**config.mk**
```make
export PLATFORM = ihp-sg13g2
export DESIGN_NAME = speed_scheduler_flat
export DESIGN_NICKNAME = d
export VERILOG_FILES = /design/src/rtl/speed_scheduler_if.sv /design/src/rtl/speed_scheduler.sv /design/src/flat_wrapper.sv
export SDC_FILE = /design/constraint.sdc
export NUM_CORES = 1
export LEC_CHECK = 0
export BUFFER_PORTS_ARGS = -buffer_cell sg13g2_buf_1
export CAP_MARGIN = 30
export CORE_MARGIN = 35
export CORE_UTILIZATION = 28
export DETAILED_ROUTE_END_ITERATION = 10
export SLEW_MARGIN = 20
export SYNTH_ARGS = -nofsm -noshare
export SYNTH_HDL_FRONTEND = slang
export SYNTH_SLANG_ARGS = --single-unit
```
**constraint.sdc**
```tcl
create_clock -name clk -period 1.61 [get_ports clk]
set_input_delay 0.0805 -clock clk [delete_from_list [all_inputs] [get_ports clk]]
set_output_delay 0.0805 -clock clk [all_outputs]
set_load 0.05 [all_outputs]
```
**src/rtl/speed_scheduler_if.sv**
```systemverilog
// Game-control bundle between the scheduler, the button/collision
// logic, the variable timer and the LED animator.
interface speed_scheduler_if #(
  parameter int SCORE_WIDTH = 8
);
  logic                   start;
  logic                   pause;
  logic                   collision;
  logic                   timeout_pulse;
  logic                   var_timer_enable;
  logic [1:0]             speed;
  logic                   step_pulse;
  logic [SCORE_WIDTH-1:0] score;
  logic                   game_over;

  modport master (
    input  start, pause, collision, timeout_pulse,
    output var_timer_enable, speed, step_pulse,
    output score, game_over
  );

  modport slave (
    output start, pause, collision, timeout_pulse,
    input  var_timer_enable, speed, step_pulse,
    input  score, game_over
  );
endinterface

```
**src/rtl/speed_scheduler.sv**
```systemverilog
// Game-flow FSM: turns timer timeouts into animation steps, keeps the
// survival score and ramps the timer speed every few steps.
module speed_scheduler #(
  parameter int TICKS_PER_LEVEL = 8,
  parameter int MAX_SPEED       = 3,
  parameter int SCORE_WIDTH     = 8
) (
  input  logic clk,
  input  logic rst,
  speed_scheduler_if.master bus
);
  localparam logic [1:0] IDLE   = 2'd0;
  localparam logic [1:0] RUN    = 2'd1;
  localparam logic [1:0] PAUSED = 2'd2;
  localparam logic [1:0] OVER   = 2'd3;

  localparam logic [7:0] LVL_LAST = 8'(TICKS_PER_LEVEL - 1);
  localparam logic [1:0] SPD_MAX  = 2'(MAX_SPEED);
  localparam logic [SCORE_WIDTH-1:0] ONE = SCORE_WIDTH'(1);

  logic [1:0]             state;
  logic [1:0]             state_nx;
  logic [7:0]             lvl;
  logic [1:0]             speed;
  logic [SCORE_WIDTH-1:0] score;
  logic                   step;
  logic                   enable;
  logic                   over;
  logic                   restart;
  logic                   take;

  // Priority in RUN: collision, then pause, then timeout.
  always_comb begin
    state_nx = state;
    restart  = 1'b0;
    take     = 1'b0;
    unique case (state)
      IDLE: begin
        if (bus.start) begin
          state_nx = RUN;
          restart  = 1'b1;
        end
      end
      RUN: begin
        if (bus.collision)
          state_nx = OVER;
        else if (bus.pause)
          state_nx = PAUSED;
        else if (bus.timeout_pulse)
          take = 1'b1;
      end
      PAUSED: begin
        if (bus.pause || bus.start)
          state_nx = RUN;
      end
      OVER: begin
        if (bus.start) begin
          state_nx = RUN;
          restart  = 1'b1;
        end
      end
      default: state_nx = IDLE;
    endcase
  end

  always_ff @(posedge clk or posedge rst) begin
    if (rst) begin
      state  <= IDLE;
      lvl    <= '0;
      speed  <= '0;
      score  <= '0;
      step   <= 1'b0;
      enable <= 1'b0;
      over   <= 1'b0;
    end else begin
      state  <= state_nx;
      enable <= (state_nx == RUN);
      over   <= (state_nx == OVER);
      step   <= take;
      if (restart) begin
        score <= '0;
        speed <= '0;
        lvl   <= '0;
      end else if (take) begin
        if (score != '1)
          score <= score + ONE;
        if (lvl == LVL_LAST) begin
          lvl <= '0;
          if (speed < SPD_MAX)
            speed <= speed + 2'd1;
        end else begin
          lvl <= lvl + 8'd1;
        end
      end
    end
  end

  assign bus.var_timer_enable = enable;
  assign bus.speed            = speed;
  assign bus.step_pulse       = step;
  assign bus.score            = score;
  assign bus.game_over        = over;
endmodule

```
**src/flat_wrapper.sv**
```systemverilog
// flat-port wrapper written by rule: the top's interface ports become plain ports
module speed_scheduler_flat 
#(
  parameter int TICKS_PER_LEVEL = 8,
  parameter int MAX_SPEED       = 3,
  parameter int SCORE_WIDTH     = 8
)
  (clk, rst, bus_start, bus_pause, bus_collision, bus_timeout_pulse, bus_var_timer_enable, bus_speed, bus_step_pulse, bus_score, bus_game_over);
  speed_scheduler_if #(.SCORE_WIDTH(SCORE_WIDTH)) bus_i ();
  input  logic clk;
  input  logic rst;
  input wire logic [$bits(bus_i.start)-1:0] bus_start;
  input wire logic [$bits(bus_i.pause)-1:0] bus_pause;
  input wire logic [$bits(bus_i.collision)-1:0] bus_collision;
  input wire logic [$bits(bus_i.timeout_pulse)-1:0] bus_timeout_pulse;
  output wire logic [$bits(bus_i.var_timer_enable)-1:0] bus_var_timer_enable;
  output wire logic [$bits(bus_i.speed)-1:0] bus_speed;
  output wire logic [$bits(bus_i.step_pulse)-1:0] bus_step_pulse;
  output wire logic [$bits(bus_i.score)-1:0] bus_score;
  output wire logic [$bits(bus_i.game_over)-1:0] bus_game_over;
  assign bus_i.start = bus_start;
  assign bus_i.pause = bus_pause;
  assign bus_i.collision = bus_collision;
  assign bus_i.timeout_pulse = bus_timeout_pulse;
  assign bus_var_timer_enable = bus_i.var_timer_enable;
  assign bus_speed = bus_i.speed;
  assign bus_step_pulse = bus_i.step_pulse;
  assign bus_score = bus_i.score;
  assign bus_game_over = bus_i.game_over;
  speed_scheduler #(.TICKS_PER_LEVEL(TICKS_PER_LEVEL), .MAX_SPEED(MAX_SPEED), .SCORE_WIDTH(SCORE_WIDTH)) u_core (.clk(clk), .rst(rst), .bus(bus_i));
endmodule
```
**ihp-sg13g2_excerpts/config.mk**
```make
# From ihp-sg13g2/config.mk (excerpt)
# A value set with ?= is a default, which the design's own settings replace.
export DONT_USE_CELLS += \
sg13g2_lgcp_1 \
sg13g2_sighold \
sg13g2_slgcp_1 \
sg13g2_dfrbp_2
export IO_PLACER_V ?= Metal2
export IO_PLACER_H ?= Metal3
export CORE_MARGIN ?= 17.5
export PLACE_DENSITY ?= 0.65
export MIN_ROUTING_LAYER    ?= Metal2
export MAX_ROUTING_LAYER    ?= Metal5
```
**ihp-sg13g2_excerpts/tech.lef**
```lef
# From ihp-sg13g2/lef/sg13g2_tech.lef (excerpt)
LAYER Metal1
  TYPE ROUTING ;
  DIRECTION HORIZONTAL ;
  PITCH 0.42 ;
  WIDTH 0.16 ;
END Metal1
LAYER Metal2
  TYPE ROUTING ;
  DIRECTION VERTICAL ;
  PITCH 0.48 ;
  WIDTH 0.20 ;
END Metal2
LAYER Metal3
  TYPE ROUTING ;
  DIRECTION HORIZONTAL ;
  PITCH 0.42 ;
  WIDTH 0.20 ;
END Metal3
LAYER Metal4
  TYPE ROUTING ;
  DIRECTION VERTICAL ;
  PITCH 0.48 ;
  WIDTH 0.20 ;
END Metal4
LAYER Metal5
  TYPE ROUTING ;
  DIRECTION HORIZONTAL ;
  PITCH 0.42 ;
  WIDTH 0.20 ;
END Metal5
# From ihp-sg13g2/lef/sg13g2_stdcell.lef (excerpt)
SITE CoreSite
  CLASS CORE ;
  SIZE 0.48 BY 3.78 ;
END CoreSite
```
**ihp-sg13g2_excerpts/setRC.tcl**
```tcl
# From ihp-sg13g2/setRC.tcl (excerpt)
# kohm/um and pF/um, for estimates until the routed wires are extracted.
set_layer_rc -layer Metal2 -resistance 2.53519E-03 -capacitance 1.69121E-04
set_layer_rc -layer Metal3 -resistance 1.54329E-03 -capacitance 1.82832E-04
set_layer_rc -layer Metal4 -resistance 6.31424E-04 -capacitance 1.66454E-04
set_layer_rc -layer Metal5 -resistance 6.84051E-04 -capacitance 8.57431E-05
set_wire_rc -signal -resistance 2.07259E-03 -capacitance 1.73072E-04
set_wire_rc -clock -resistance 2.48603E-03 -capacitance 1.44812E-04
```
**ihp-sg13g2_excerpts/cells.lib**
```liberty
/* Parts of the Liberty data used for synthesis and timing (excerpt, values as in the source). It
   holds, for a selection of cell families, the type with the most instances after synthesis of run
   1. It also covers part of the worst setup path after synthesis of run 1. Delay tables are given
   for some arcs of that path. Of an arc's conditions, only those that set its delay on the path are
   kept. Further tables are examples, with their first few index points only. Everything else is
   left out. */
/* ihp-sg13g2/lib/sg13g2_stdcell_typ_1p20V_25C.lib */
library (sg13g2_stdcell_typ_1p20V_25C) {
  delay_model : table_lookup;
  capacitive_load_unit (1,pf);
  leakage_power_unit : "1pW";
  time_unit : "1ns";
  voltage_unit : "1V";
  nom_temperature : 25;
  nom_voltage : 1.2;
  operating_conditions (sg13g2_stdcell_typ_1p20V_25C) {
    process : 1;
    temperature : 25;
    voltage : 1.2;
  }
  power_lut_template (POWER_7x7ds1) {
    variable_1 : input_transition_time;
    variable_2 : total_output_net_capacitance;
  }
  lu_table_template (TIMING_DELAY_7x7ds1) {
    variable_1 : input_net_transition;
    variable_2 : total_output_net_capacitance;
  }
  power_lut_template (passive_POWER_7x1ds1) {
    variable_1 : input_transition_time;
  }
  cell (sg13g2_dfrbpq_1) {
    area : 48.9888;
    cell_leakage_power : 510.516;
    pin (Q) {
      direction : "output";
      function : "IQ";
      timing () {
        related_pin : "CLK";
        timing_sense : non_unate;
        timing_type : rising_edge;
        cell_rise (TIMING_DELAY_7x7ds1) {
          index_1 ("0.0186, 0.0966, 0.174, 0.3294, 0.6408, 1.263, 2.5074");
          index_2 ("0.001, 0.0234, 0.039, 0.0648, 0.108, 0.18, 0.3");
          values ( \
            "0.156312, 0.221556, 0.264872, 0.336742, 0.456284, 0.655461, 0.98727", \
            "0.193883, 0.259702, 0.303134, 0.374646, 0.494267, 0.693571, 1.02603", \
            "0.219552, 0.28525, 0.328671, 0.400172, 0.519756, 0.718981, 1.05283", \
            "0.258003, 0.323679, 0.367198, 0.438686, 0.558207, 0.75734, 1.0894", \
            "0.313349, 0.378983, 0.422406, 0.494019, 0.613563, 0.812697, 1.14462", \
            "0.389671, 0.455303, 0.498808, 0.570266, 0.689911, 0.889149, 1.22102", \
            "0.492522, 0.55849, 0.601935, 0.673454, 0.793027, 0.992345, 1.32417" \
          );
        }
      }
    }
    pin (CLK) {
      direction : "input";
      capacitance : 0.00276968;
      internal_power () {
        rise_power (passive_POWER_7x1ds1) {
          index_1 ("0.0186, 0.0966");
          values ( \
            "0.0110468, 0.0106605" \
          );
        }
      }
    }
    pin (D) {
      direction : "input";
      capacitance : 0.00141962;
    }
    pin (RESET_B) {
      direction : "input";
      capacitance : 0.00508666;
    }
    ff (IQ,IQN) {
      clear : "RESET_B'";
      clocked_on : "CLK";
      next_state : "D";
    }
  }
  cell (sg13g2_inv_1) {
    area : 5.4432;
    cell_leakage_power : 63.0032;
    pin (Y) {
      direction : "output";
      function : "!(A)";
    }
    pin (A) {
      direction : "input";
      capacitance : 0.00286745;
    }
  }
  cell (sg13g2_mux2_1) {
    area : 18.144;
    pin (X) {
      direction : "output";
      function : "(!S*A0)+(S*A1)";
      timing () {
        related_pin : "S";
        timing_sense : negative_unate;
        timing_type : combinational;
        when : "(A0 * !A1)";
        cell_fall (TIMING_DELAY_7x7ds1) {
          index_1 ("0.0186, 0.0966, 0.174, 0.3294, 0.6408, 1.263, 2.5074");
          index_2 ("0.001, 0.0234, 0.039, 0.0648, 0.108, 0.18, 0.3");
          values ( \
            "0.138607, 0.204684, 0.240811, 0.299048, 0.395457, 0.555442, 0.821987", \
            "0.171992, 0.237997, 0.274246, 0.332492, 0.428918, 0.58914, 0.855724", \
            "0.193266, 0.259153, 0.295551, 0.353757, 0.450214, 0.610351, 0.876965", \
            "0.223782, 0.289763, 0.326061, 0.384371, 0.480781, 0.640974, 0.90745", \
            "0.268417, 0.334422, 0.370815, 0.429111, 0.525507, 0.685743, 0.952196", \
            "0.330238, 0.396961, 0.433315, 0.491585, 0.588106, 0.748273, 1.01484", \
            "0.412935, 0.481315, 0.517845, 0.576458, 0.672935, 0.833431, 1.0999" \
          );
        }
      }
    }
    pin (A0) {
      direction : "input";
      capacitance : 0.00278055;
    }
    pin (A1) {
      direction : "input";
      capacitance : 0.00288461;
    }
    pin (S) {
      direction : "input";
      capacitance : 0.00505031;
    }
  }
  cell (sg13g2_nand3_1) {
    area : 9.072;
    pin (Y) {
      direction : "output";
      function : "!(A*B*C)";
      timing () {
        related_pin : "A";
        timing_sense : negative_unate;
        timing_type : combinational;
        cell_fall (TIMING_DELAY_7x7ds1) {
          index_1 ("0.0186, 0.0966, 0.174, 0.3294, 0.6408, 1.263, 2.5074");
          index_2 ("0.001, 0.0234, 0.039, 0.0648, 0.108, 0.18, 0.3");
          values ( \
            "0.0439296, 0.180243, 0.273306, 0.426913, 0.684112, 1.11264, 1.82685", \
            "0.0694206, 0.217081, 0.310674, 0.464647, 0.722055, 1.15111, 1.86538", \
            "0.0856332, 0.252329, 0.347774, 0.502035, 0.759518, 1.18809, 1.90242", \
            "0.108146, 0.311207, 0.416124, 0.575859, 0.834069, 1.2623, 1.97746", \
            "0.140848, 0.401689, 0.527262, 0.708536, 0.98259, 1.41476, 2.12781", \
            "0.187646, 0.531913, 0.692326, 0.915855, 1.23504, 1.70455, 2.43509", \
            "0.254861, 0.712685, 0.926169, 1.21319, 1.61689, 2.17871, 2.99382" \
          );
        }
      }
    }
    pin (A) {
      direction : "input";
      capacitance : 0.00287977;
    }
    pin (B) {
      direction : "input";
      capacitance : 0.00300949;
    }
    pin (C) {
      direction : "input";
      capacitance : 0.00297917;
    }
  }
  cell (sg13g2_nor2_1) {
    area : 7.2576;
    cell_leakage_power : 82.9235;
    pin (Y) {
      direction : "output";
      function : "!(A+B)";
      internal_power () {
        related_pin : "B";
        rise_power (POWER_7x7ds1) {
          index_1 ("0.0186, 0.0966");
          index_2 ("0.001, 0.0234");
          values ( \
            "0.00214703, 0.00254861", \
            "0.00206685, 0.00230515" \
          );
        }
      }
    }
    pin (A) {
      direction : "input";
      capacitance : 0.00304068;
    }
    pin (B) {
      direction : "input";
      capacitance : 0.00291906;
    }
  }
}
```
After elaboration in Yosys (flattened, before gate mapping)
Index checks and enable logic that the tools add are counted.
{ "classes": {"n_lt_le_gt_ge": 1, "n_mux": 21, "eq_ne": 7, "reduce_logical": 9, "addsub": 3} }
{ "op_table": {"columns": ["operator", "n"], "rows": [
  ["2-to-1 mux 8 bit", 6],
  ["adder 8 x 1 -> 8 bit, second input constant", 2],
  ["2-to-1 mux 2 bit", 8],
  ["== test 8 x 3 -> 1 bit, second input constant", 1],
  ["!= test 8 bit, second input constant", 1],
  ["nonzero test 2 bit", 4],
  ["== test 2 bit, second input constant", 3],
  ["2-to-1 mux 1 bit", 6],
  ["case mux 2 bit (3 select lines)", 1],
  ["== test 2 x 1 -> 1 bit, second input constant", 2],
  ["AND reduction 3 bit", 1],
  ["adder 2 x 1 -> 2 bit, second input constant", 1],
  ["logical NOT 2 bit", 1],
  ["< comparator 2 bit, second input constant", 1],
  ["AND reduction 2 bit", 1],
  ["OR reduction 2 bit", 1],
  ["logical OR 1 bit", 1]
]} }
{ "totals": {"register_bits": 23, "out_inout_bits": 13, "inputBits": 6, "wordCells": 48} }

Depth between registers and ports, before layout
Gate-level depths: netlist of run 1.
{ "logic_depth": {"depth_word": 6, "depth_mapped": 7, "mapped_depth_nobuf": 5} }

Worst setup path after synthesis of run 1
No wires, ideal clock.
{ "synth_timing": {"path_kind": "register to register", "start": "register u_core.score[0], in the netlist u_core.bus.score[0]", "end": "register u_core.score[1], in the netlist u_core.bus.score[1]", "arrival_time_ns": 1.030, "period_less_slack_ns": 1.152, "required_ns": 1.488, "path_buffers": 0, "setup_time_ns": 0.122, "path_stages_with_launch": 5, "slack_ns": 0.458, "cell_sequence": "dfrbpq_1 -> nand3_1 -> nor3_1 -> nand3b_1 -> mux2_1"} }
{ "synth_between": {"elab_chain_len": 4, "word_cells_on_any_way": 7, "classes_between": "add/sub (1); eq/ne (1); mux (3); reduce/logical (2)"} }
{ "synth_rtl": {"columns": ["element", "line_no", "text"], "rows": [
  ["start, declared", "speed_scheduler.sv:25", "logic [SCORE_WIDTH-1:0] score;"],
  ["start signal, assigned", "speed_scheduler.sv:86", "score <= score + ONE;"],
  ["adder 8 x 1 -> 8 bit", "speed_scheduler.sv:86", null],
  ["2-to-1 mux 8 bit", "speed_scheduler.sv:85", "if (score != '1)"],
  ["2-to-1 mux 8 bit", "speed_scheduler.sv:84", "end else if (take) begin"],
  ["2-to-1 mux 8 bit", "speed_scheduler.sv:80", "if (restart) begin"]
]} }
Parallel ways exist; a longest one is shown, timed or not. The select of a mux whose other input is x is not followed.
A chain may end at the register's enable or synchronous reset.

Final worst setup path of run 1
{ "layout_timing": {"start": "register u_core.state[1]", "end": "register u_core.lvl[5]"} }
{ "layout_between": {"elab_chain_len": 4, "word_cells_on_any_way": 8, "classes_between": "eq/ne (2); mux (3); reduce/logical (3)"} }
{ "layout_rtl": {"columns": ["element", "line_no", "text"], "rows": [
  ["start, declared", "speed_scheduler.sv:21", "logic [1:0] state;"],
  ["start signal, assigned", "speed_scheduler.sv:76", "state <= state_nx;"],
  ["== test 2 bit / logical NOT 2 bit (equally long branches)", "speed_scheduler.sv:37", "unique case (state)"],
  ["OR reduction 2 bit (no line)", null, null],
  ["2-to-1 mux 1 bit", null, null],
  ["2-to-1 mux 8 bit / nonzero test 2 bit (equally long branches)", null, null],
  ["end signal, assigned", "speed_scheduler.sv:92", "lvl <= lvl + 8'd1;"],
  ["end, declared", "speed_scheduler.sv:23", "logic [7:0] lvl;"]
]} }
Parallel ways exist; a longest one is shown, timed or not.

Use of the excerpt's cells after synthesis of run 1
{ "synth_cells_by_type": {"columns": ["cell_type", "n", "area_um2"], "rows": [
  ["dfrbpq_1", 23, 1126.7],
  ["inv_1", 11, 59.9],
  ["nor2_1", 10, 72.6],
  ["nand3_1", 9, 81.6],
  ["mux2_1", 2, 36.3],
  ["other types (23)", 72, 754.6],
  ["all cells", 127, 2131.8]
]} }

Slew, load and delay along the worst setup path after synthesis of run 1
No wires, ideal clock.
{ "synth_path_start": {"path_kind": "register to register", "launch_clk_at_ns": 0.0000} }
{ "synth_path_arcs": {"columns": ["cell_type", "pins", "edge_in_out", "input_slew_ns", "load_pF", "cell_delay_ns", "out_arrival_ns"], "rows": [
  ["dfrbpq_1", "CLK->Q", "rise->rise", 0.0000, 0.0674, 0.3349, 0.3349],
  ["nand3_1", "A->Y", "rise->fall", 0.2794, 0.0116, 0.1915, 0.5263],
  ["nor3_1", "A->Y", "fall->rise", 0.1578, 0.0118, 0.2138, 0.7401],
  ["nand3b_1", "A_N->Y", "rise->rise", 0.1941, 0.0051, 0.1255, 0.8656],
  ["mux2_1", "S->X", "rise->fall", 0.0769, 0.0014, 0.1648, 1.0305]
]} }
{ "synth_capture": {"arrival_time_ns": 1.0305, "required_ns": 1.4881, "slack_ns": 0.4576} }

==> summary.md, run 1 <==
| Metric | Value |
|---|---|
| Status | `completed` |
| Fin. max-slew vios | `0` |
| Final antenna diode count | `0` |
| Clock Skew | `0.00858 ns` |
| Tmin final | `1.17 ns` |
| Iter 0 DRT Violations | `37` |
| Residual DRC count | `0` |
| Final Hold Fails | `0` |
| Capture point of the worst path | `u_core.lvl[5]` |
| Vias in the first global route | `1010` |
| Post-Syn Nets | `133` |
| Post-Place Cells | `148` |
| RSZ-0062 raised after global routing | `no` |
| CTS max path bufs | `2` |
| Most frequent cells after synthesis | `23 x dfrbpq_1, 11 x inv_1, 10 x nor2_1` |
| Fmax | `854 MHz` |
| Setup TNS | `0 ns` |
| Port bufs | `18` |
| DR vias | `951` |
| Worst Max-Slew Pin Slew | `0.255 ns` |
| Count of different cell masters after synthesis | `28` |
| Arrival @ worst endpoint | `1.24 ns` |
| Mapped cell area | `2130 µm²` |
| Final setup fails | `0` |
| Post-route ant nets | `0` |
| Clock Sinks | `23` |
| Total power | `1290 µW` |
| CP Capture Type | `flop` |
| CTS Buf Count | `5` |
| Ranking of synthesized cells by area | `dfrbpq_1 53%, nand4_1 4.1%, a21oi_1 3.8%` |
| DIE HEIGHT | `157 µm` |
| Layout area overhead | `10.0%` |
| I/O pin total | `19` |
| Reg-to-reg slack, setup | `0.44 ns` |
| Placed cell area | `2270 µm²` |
| R2R depth | `5` |
| Average footprint of a synthesized cell | `16.8 µm²` |
| Share of the synthesized area in the top cell type | `0.529` |
| CTS resizes | `0` |
| Seq/Total Area, Yosys | `0.529` |
| Hold Buf Count CTS | `0` |
| Clk root buf | `buf_4` |
| Reg clk slew, reported paths | `0.04 ns` |
| Routed vias/inst | `6.18` |
| Post-DP HPWL | `2950 µm` |
| Initial antenna violation count | `0` |
| Core box area | `7220 µm²` |
| Most instantiated library cell after synthesis | `dfrbpq_1` |
| CTS tree | `done` |
| Main synth FF type | `dfrbpq_1` |
| Final Instance Area | `2350 µm²` |
| Overflow after GRT | `0` |
| Critical Path RT | `1.68 ns` |
| Min-delay worst type | `input pin to flop` |
| Post-Route WL | `3760 µm` |
| Max incr delay on CP | `0.25 ns` |
| NumNets Final | `161` |
| Non-filler instance count after layout | `154` |
| Fin crit share | `0.727` |
| Iteration count of the initial detailed-routing pass | `4` |
| R2r endpoint | `u_core.lvl[5]` |
| R2r startpoint | `u_core.state[1]` |
| Pwr/cell area | `550 nW/µm²` |
| Leakage | `0.310 µW` |
| Starting Density | `0.295` |
| Max-fanout violation count | `0` |
| Worst Setup SP | `u_core.state[1]` |
| Fraction of layout cells with a size suffix above 1 | `0.0519` |
| Crit-path slowest cell | `nand3_1` |
| Yosys top cell by area | `dfrbpq_1` |
| Crit path max fanout | `8` |
| Relative slew slack | `0.898` |
| FP Rows | `22` |
| Startpoint types | `flop` |
| Clock latency on the worst-skew pair | `0.20 ns` |
| Gp weighted congestion | `0.503` |
| WS Path Type | `flop to flop` |
| Well tap count | `0` |
| Post-CTS setup buffer count | `0` |
| Die Area | `24700 µm²` |
| Die X-Extent | `157 µm` |
| IR drop worst, VDD | `0.00620 V` |
| Max cap viols | `0` |
| Synth Instances | `127` |
| Post-synthesis register bit count | `23` |
| Drt wl/cell | `24.4 µm` |
| Total track usage | `0.0225` |
| H-tree levels | `2` |
| Critical path, cell by cell | `nor3_2 -> buf_1 -> nand3_1 -> or3_1 -> a21oi_1` |
| First-pass GRT wire length | `6030 µm` |
| Yosys synthesis warning count | `1` |
| Largest net degree at the start of global routing | `9` |
==> worst max-delay path: cells and delay by family, from the launching register on <==
kind | cells | cell delay, ns
AO/OA/AOI/OAI | 1 | 0.06
buffers and inverters | 1 | 0.18
flip-flops | 1 | 0.23
AND/OR/NAND/NOR | 3 | 0.58
==> metrics by stage <==
stage	hold slack (ns)	worst slack (ns)	utilization
2_1_floorplan	0.204	0.458	-
3_3_place_gp	0.302	0.459	0.314
3_5_place_dp	0.296	0.455	0.314
4_1_cts	0.136	0.442	0.325
5_1_grt	0.154	0.341	0.325
6_report	0.145	0.439	0.325
==> layout make-up <==
class                   count  area, µm²
clock buffers               5       72.6
clock inverters             1       5.44
inverters                  12       67.1
fillers                   486       4880
flip-flops and latches     23       1130
multi-input cells          89        900
repair buffers             24        174
==> layer usage <==
metal / up-vias / global-route usage / routed length [µm]
Metal5: - / 0 / 0
Metal1: 520 / - / -
Metal4: 0 / 0 / 28
Metal2: 423 / 0.0511 / 1870
Metal3: 8 / 0.0400 / 1870
==> cells by family after synthesis <==
group / after synthesis / share of synthesized area
AOI/OAI and AO/OA: 22 / 0.0995
DFF: 23 / 0.529
and+or+nand+nor: 59 / 0.265
buffers and inverters: 15 / 0.0494
xor gates and xnor gates: 6 / 0.0409
muxes: 2 / 0.0170
==> sequential cells by signal, summed over array words and instances, names as in the netlist <==
register and cells:
u_core.bus.game_over 1, u_core.bus.score 8, u_core.bus.speed 2, u_core.bus.step_pulse 1
u_core.bus.var_timer_enable 1, u_core.lvl 8, u_core.state 2
==> how the worst min path moves through the flow <==
stage | to | depth (start not counted) | from | slack [ns]
floorplan | u_core.state[1] | 1 | bus_start | 0.20
CTS | u_core.state[0] | 3 | bus_collision | 0.14
finish | u_core.state[0] | 3 | bus_collision | 0.14
global route | u_core.bus.score[2] | 2 | rst | 0.15
global placement | u_core.bus.speed[1] | 2 | u_core.bus.speed[1] | 0.30
detailed placement | u_core.bus.speed[1] | 2 | u_core.bus.speed[1] | 0.30
==> cells in the final DEF, fill, tap and decap left out, drive strengths merged <==
master,instances
buf,29
inv,13
and2,4
xor2,3
nor2,10
nor4,2
nor2b,1
nand3,9
nor3,4
a22oi,4
and3,3
a221oi,1
nand3b,2
nand2b,1
or2,2
nand2,9
mux2,2
or4,1
xnor2,3
or3,3
a21oi,9
nand4,8
dfrbpq,23
o21ai,8
==> report_power, final <==
group          internal (µW)  switching, µW
clock network            116            125
registers                836           30.2
logic                   48.4            134
total                   1000            289
No activity file was read; power rests on OpenSTA's default activity.
==> run 2: changes to the inputs <==
Settings changed: ABC_AREA set to 1.
Clock period 1.61 ns to 0.9 ns, I/O delays scaled along.
==> run 2 against run 1 <==
Net effect:
- the flow now finishes with violations (negative setup slack)
- synthesized cell count up 13%
- cell count grew 40%
- largest cell class unchanged
- highest routed layer unchanged
- critical endpoint is now u_core.bus.score[0]
- flip-flop and latch count did not move
- sequential power grew 95%
==> summary.md, run 2 <==
| Metric | Value |
|---|---|
| Logic pwr share | `0.279` |
| Startpoint types | `flop` |
| Gp weighted congestion | `0.486` |
| H-tree levels | `2` |
| WHS Endpoint | `u_core.state[0]` |
| WS Path Type | `flop to flop` |
| Fraction of layout cells with a size suffix above 1 | `0.227` |
| R2R depth | `8` |
| R2r endpoint | `u_core.bus.score[0]` |
| Largest net degree at the start of global routing | `9` |
| Clk root buf | `buf_4` |
| Most common cell after layout, fill and taps aside | `buf_1` |
| Clk network pwr share | `0.156` |
| Max-fanout violation count | `0` |
| Share of the synthesized area in the top cell type | `0.528` |
| Drt wl/cell | `20.0 µm` |
| Vias in the first global route | `1113` |
| Synth Instances | `143` |
| Non-filler instance count after layout | `216` |
| Crit path max fanout | `7` |
| Post-DP HPWL | `3140 µm` |
| R2r startpoint | `u_core.bus.score[0]` |
| Routed vias/inst | `5.11` |
| Post-Place Cells | `194` |
| FP Rows | `22` |
| Clock Skew | `0.00383 ns` |
| Well tap count | `0` |
| Buffers plus inverters on the worst setup path | `0` |
| Mapped cell area | `2140 µm²` |
| Most instantiated library cell after synthesis | `nand2_1` |
| Count of different cell masters after synthesis | `23` |
| Post-route ant nets | `0` |
| Critical path, cell by cell | `nand2_2 -> nor2b_2 -> nand3_1 -> nor2b_2 -> nand3_1 -> nand2_2 -> nand2_1 -> nand2_1` |
| Post-Syn Nets | `149` |
| Hold path startpoint | `bus_pause` |
| Yosys top cell by area | `dfrbpq_1` |
| Ranking of synthesized cells by area | `dfrbpq_1 53%, nand2_1 11%, nand3_1 6.8%` |
| Fin. max-slew vios | `0` |
| CTS tree | `done` |
| Most frequent cells after synthesis | `32 x nand2_1, 23 x dfrbpq_1, 16 x inv_1, 16 x nand3_1, 15 x nor2_1` |
| Hold Buf Count CTS | `0` |
| Crit-path leading delay family | `simple AND/OR/NAND/NOR gates` |
| Clock latency on the worst-skew pair | `0.19 ns` |
| P_int | `2150 µW` |
| Post-synthesis register bit count | `23` |
| Fmax | `1000 MHz` |
| RSZ-0062 raised after global routing | `yes` |
| Finished Core Util | `0.399` |
| Yosys synthesis warning count | `1` |
| Reg-to-reg slack, setup | `-0.1 ns` |
| Starting Density | `0.296` |
| Layout area overhead | `35.1%` |
| Main synth FF type | `dfrbpq_1` |
| Post-Route WL | `4320 µm` |
| DR vias | `1104` |
| Most frequent cells in the layout | `60 x buf_1, 24 x nand2_1, 16 x nand3_1, 16 x dfrbpq_1, 15 x inv_1` |
| CTS max path bufs | `2` |
| Max cap viols | `0` |
| Reg clk slew, reported paths | `0.04 ns` |
| Die X-Extent | `157 µm` |
| CTS Buf Count | `5` |
| DIE HEIGHT | `157 µm` |
| Worst Max-Slew Pin Slew | `0.237 ns` |
| Max incr delay on CP | `0.19 ns` |
| Core box area | `7220 µm²` |
| Average footprint of a synthesized cell | `14.9 µm²` |
| Initial antenna violation count | `0` |
| Reg power frac | `0.566` |
| Residual DRC count | `0` |
| Worst Hold Depth | `3` |
| Die Area | `24800 µm²` |
| CP Capture Type | `flop` |
| Largest registers | `u_core.bus.score: 8 flops, u_core.lvl: 8 flops` |
| Arrival @ worst endpoint | `1.07 ns` |
| Port bufs | `18` |
| Overflow after GRT | `0` |
| Pwr/cell area | `1030 nW/µm²` |
| I/O pin total | `19` |
| Seq/Total Area, Yosys | `0.528` |
| Failing checks | `negative setup slack` |
| Status | `finished, violations left` |
| Setup WS post-layout | `-0.0953 ns` |
| Total track usage | `0.0232` |
| Clock Sinks | `23` |
| Final antenna diode count | `0` |
| Leakage | `0.279 µW` |
| Iter 0 DRT Violations | `42` |
| First-pass GRT wire length | `6360 µm` |
| Crit-path slowest cell | `dfrbpq_2` |
| NumNets Final | `221` |
| Iteration count of the initial detailed-routing pass | `4` |
| Min-delay worst type | `input pin to flop` |
| Switching Share | `0.277` |
| WHS | `0.0774 ns` |
| Critical Path RT | `0.98 ns` |
| Fin crit share | `1.11` |
| Relative slew slack | `0.905` |
| Final setup fails | `14` |
| Final Hold Fails | `0` |
| Switching power | `827 µW` |
| Tmin final | `0.995 ns` |
| Setup WS pre-CTS | `-0.0995 ns` |
| IR drop worst, VDD | `0.00895 V` |
-- run 2: cell types whose count changed after synthesis, sizes merged, moves of 5 or more --
cell	previous run	this run
nor2b	1	8
a21oi	9	4
nor2	10	15
nand3	9	16
nand4	8	0
nand2	9	34
inv	12	18
-- run 2: cells by family (layout without fill, tap and decap cells) --
kind of cell	count (synthesis)	after routing	share of synthesized area
simple gates	83	83	0.324
flops	23	23	0.528
buf+inv	19	92	0.0535
compound gates	12	12	0.0544
xor+xnor	6	6	0.0408
-- run 2: per-layer routing --
| layer | wire (µm) | track usage | vias to the layer above |
|---|---|---|---|
| Metal5 | 0 | 0 | - |
| Metal2 | 2400 | 0.0578 | 477 |
| Metal1 | - | - | 621 |
| Metal3 | 1900 | 0.0372 | 6 |
| Metal4 | 23 | 0 | 0 |
-- run 2: worst max path at each step --
stage | cells past startpoint | slack [ns] | to | start
floorplan | 8 | -0.17 | u_core.bus.score[3] | u_core.bus.score[1]
global placement | 8 | -0.07 | u_core.bus.score[6] | u_core.bus.score[1]
detailed placement | 8 | -0.1 | u_core.bus.score[5] | u_core.bus.score[1]
CTS | 8 | -0.09 | u_core.bus.score[5] | u_core.bus.score[1]
global route | 8 | -0.20 | u_core.bus.score[2] | u_core.bus.score[0]
finish | 8 | -0.1 | u_core.bus.score[0] | u_core.bus.score[0]
-- run 2: repair_timing --
item                       in CTS  in global routing
setup endpoints to repair      16                 18
gates resized for setup        10                 21
pin swaps                       5                 13
cloned                          0                  0
hold endpoints to repair        0                  0
setup buffers                   7                  8
-- run 2: through the flow --
stage	setup TNS, ns	instance area, µm²	total power [µW]
after floorplan	-1.18	2150	2150
after global placement	-0.533	2540	2400
after detailed placement	-0.668	2540	2410
after CTS	-0.562	2720	2910
after global routing	-2.04	2880	3110
final	-0.794	2880	2980
-- run 2: power by group through the flow --
stage,clock [µW],sequential (µW),combinational (µW)
CTS,469,1680,761
finish,463,1690,831
detailed placement,0,1680,726
global placement,0,1680,725
floorplan,0,1850,300
global route,514,1700,898
-- run 2: cell type report --
type | instances | area (µm²)
Clock buffer | 7 | 87.1
Clock inverter | 1 | 5.44
Fill cell | 487 | 4340
Inverter | 18 | 109
Multi-Input combinational cell | 101 | 987
Sequential cell | 23 | 1140
Timing Repair Buffer | 66 | 557
-- run 2: tightest hold or removal path, delay by kind of cell --
| family | cells | cell delay (ns) |
|---|---|---|
| buffers and inverters | 2 | 0.11 |
| AOI/OAI and AO/OA | 1 | 0.07 |
==> run 3: changes to the inputs <==
Settings changed: CORE_UTILIZATION 28 to 42, PLACE_DENSITY set to 0.65.
==> run 3 against run 2 <==
Net effect:
- flip-flop and latch count is the same
- setup slack improved by 0.0096 ns
- sequential power about the same
- fmax rose by 0.97%
- first-iteration DRC count grew 43%
- clock power increased by 1%
- largest power group unchanged
- non-clock buffer count grew 2
- global-route usage grew 0.93 points
- critical path depth down 1
- the run still ends with negative setup slack unresolved
- combinational power decreased by 3.1%
- highest routed layer unchanged
- utilization is 18 points higher
==> summary.md, run 3 (synthesized netlist as in run 2, its figures left out) <==
| Metric | Value |
|---|---|
| R2r endpoint | `u_core.bus.score[0]` |
| First-pass GRT wire length | `7280 µm` |
| Max cap viols | `0` |
| Final Hold Fails | `0` |
| Setup WS pre-CTS | `-0.108 ns` |
| Max-fanout violation count | `0` |
| Pwr/cell area | `1050 nW/µm²` |
| WS Path Type | `flop to flop` |
| Clk network pwr share | `0.158` |
| Die Area | `20000 µm²` |
| Crit-path slowest cell | `dfrbpq_2` |
| Placed cell area | `2520 µm²` |
| Non-filler instance count after layout | `218` |
| Min-delay worst type | `input pin to flop` |
| Fin crit share | `1.10` |
| Arrival @ worst endpoint | `1.06 ns` |
| Overflow after GRT | `0` |
| Tmin final | `0.986 ns` |
| Clk root buf | `buf_4` |
| Fraction of layout cells with a size suffix above 1 | `0.216` |
| Initial antenna violation count | `0` |
| Port bufs | `18` |
| Final antenna diode count | `0` |
| I/O pin total | `19` |
| Drt wl/cell | `21.7 µm` |
| Failing checks | `negative setup slack` |
| Total power | `2960 µW` |
| CTS tree | `done` |
| Largest registers | `u_core.bus.score: 8 flops, u_core.lvl: 8 flops` |
| Layout area overhead | `32.2%` |
| Well tap count | `0` |
| RSZ-0062 raised after global routing | `yes` |
| Fin. max-slew vios | `0` |
| Critical Path RT | `0.97 ns` |
| Finished Core Util | `0.584` |
| Post-DP HPWL | `3480 µm` |
| WHS Endpoint | `u_core.state[0]` |
| Iteration count of the initial detailed-routing pass | `4` |
| Hold Buf Count CTS | `0` |
| Clock Sinks | `23` |
| Reg power frac | `0.569` |
| DIE HEIGHT | `141 µm` |
| FP Rows | `18` |
| Final setup fails | `14` |
| Post-route ant nets | `0` |
| Gp weighted congestion | `0.496` |
| H-tree levels | `2` |
| Residual DRC count | `0` |
| Crit path max fanout | `4` |
| P_int | `2120 µW` |
| Worst Hold Depth | `3` |
| Most frequent cells in the layout | `61 x buf_1, 26 x nand2_1, 16 x nand3_1, 16 x dfrbpq_1, 15 x inv_1` |
| Routed vias/inst | `5.56` |
| Fmax | `1010 MHz` |
| Core box area | `4830 µm²` |
| Switching Share | `0.283` |
| CTS max path bufs | `2` |
| Iter 0 DRT Violations | `60` |
| Starting Density | `0.442` |
| IR drop worst, VDD | `0.0118 V` |
| Relative slew slack | `0.906` |
| Reg-to-reg slack, setup | `-0.09 ns` |
| Critical path, cell by cell | `buf_1 -> xnor2_1 -> nand2_2 -> nand2_2 -> buf_2 -> nand3_1 -> nand2_1` |
| Hold path startpoint | `bus_pause` |
| Status | `finished, violations left` |
| Clock latency on the worst-skew pair | `0.20 ns` |
| CP Capture Type | `flop` |
| Leakage | `0.131 µW` |
| Startpoint types | `flop` |
| R2r startpoint | `u_core.state[0]` |
| R2R depth | `7` |
| Vias in the first global route | `1163` |
| Worst Max-Slew Pin Slew | `0.236 ns` |
| Die X-Extent | `141 µm` |
| Logic pwr share | `0.272` |
| Total track usage | `0.0325` |
| Reg clk slew, reported paths | `0.04 ns` |
| NumNets Final | `223` |
| Max incr delay on CP | `0.21 ns` |
| Largest net degree at the start of global routing | `9` |
| Final Instance Area | `2820 µm²` |
| Switching power | `838 µW` |
| CP dominant cell by count | `nand2_2` |
| DR vias | `1211` |
| CTS Buf Count | `5` |
| Setup WS post-layout | `-0.0858 ns` |
| Clock Skew | `0.00832 ns` |
| Most common cell after layout, fill and taps aside | `buf_1` |
| Post-Place Cells | `193` |
| Post-Route WL | `4740 µm` |
run 3: cell types whose count changed in the layout (fill, tap and decap cells not counted):
cell | previous run | this run
buf_2 | 3 | 8
buf_8 | 4 | 0
nand2_1 | 24 | 26
nand2_2 | 10 | 8
a21oi_1 | 4 | 3
a21oi_2 | 0 | 1
buf_1 | 60 | 61
nor3_1 | 1 | 2
nor3_2 | 3 | 2
nor4_1 | 0 | 1
nor4_2 | 1 | 0
run 3: repair_timing:
| action | 4_1_cts | 5_1_grt |
|---|---|---|
| pin swaps | 7 | 9 |
| gates resized for setup | 10 | 16 |
| setup buffers | 13 | 8 |
| endpoints found under the setup margin | 17 | 20 |
run 3: power by group through the flow:
stage	Combinational [µW]	Sequential, µW	Clock (µW)
5_1_grt	889	1690	521
3_3_place_gp	702	1680	0
2_1_floorplan	300	1850	0
4_1_cts	781	1670	479
3_5_place_dp	734	1680	0
6_report	805	1680	469
run 3: worst max-delay path by stage:
stage	to	cells past startpoint	start	slack (ns)
floorplan	u_core.bus.score[3]	8	u_core.bus.score[1]	-0.17
global placement	u_core.bus.score[6]	6	u_core.state[1]	-0.09
detailed placement	u_core.bus.score[2]	8	bus_pause	-0.11
CTS	u_core.lvl[7]	7	u_core.lvl[1]	-0.05
global route	u_core.bus.score[2]	8	u_core.bus.score[1]	-0.16
finish	u_core.bus.score[0]	7	u_core.state[0]	-0.09
run 3: area by class of cell:
cell class | count | area [µm²]
clock inverters | 1 | 5.44
multi-input cells | 101 | 967
fillers | 303 | 2010
clock buffers | 7 | 87.1
repair buffers | 68 | 515
inverters | 18 | 109
flip-flops and latches | 23 | 1140
run 3: critical path, delay by kind of cell (launching register included):
kind	cells	cell delay (ns)
and+or+nand+nor	4	0.32
DFF	1	0.21
buffers and inverters	2	0.18
xor gates and xnor gates	1	0.17
run 3: per-stage QoR:
| step | TNS [ns] | hold slack (ns) |
|---|---|---|
| after floorplan | -1.18 | 0.168 |
| after global placement | -0.666 | 0.272 |
| after detailed placement | -0.983 | 0.294 |
| after CTS | -0.364 | 0.0862 |
| after global routing | -1.90 | 0.0947 |
| final | -0.734 | 0.0924 |
run 3: metal layers:
| metal | up-vias | part of all wire | routed length [µm] | GRT usage |
|---|---|---|---|---|
| Metal1 | 627 | - | - | - |
| Metal2 | 549 | 0.56 | 2650 | 0.0865 |
| Metal3 | 35 | 0.41 | 1940 | 0.0478 |
| Metal4 | 0 | 0.032 | 153 | 0 |
| Metal5 | - | 0 | 0 | 0 |
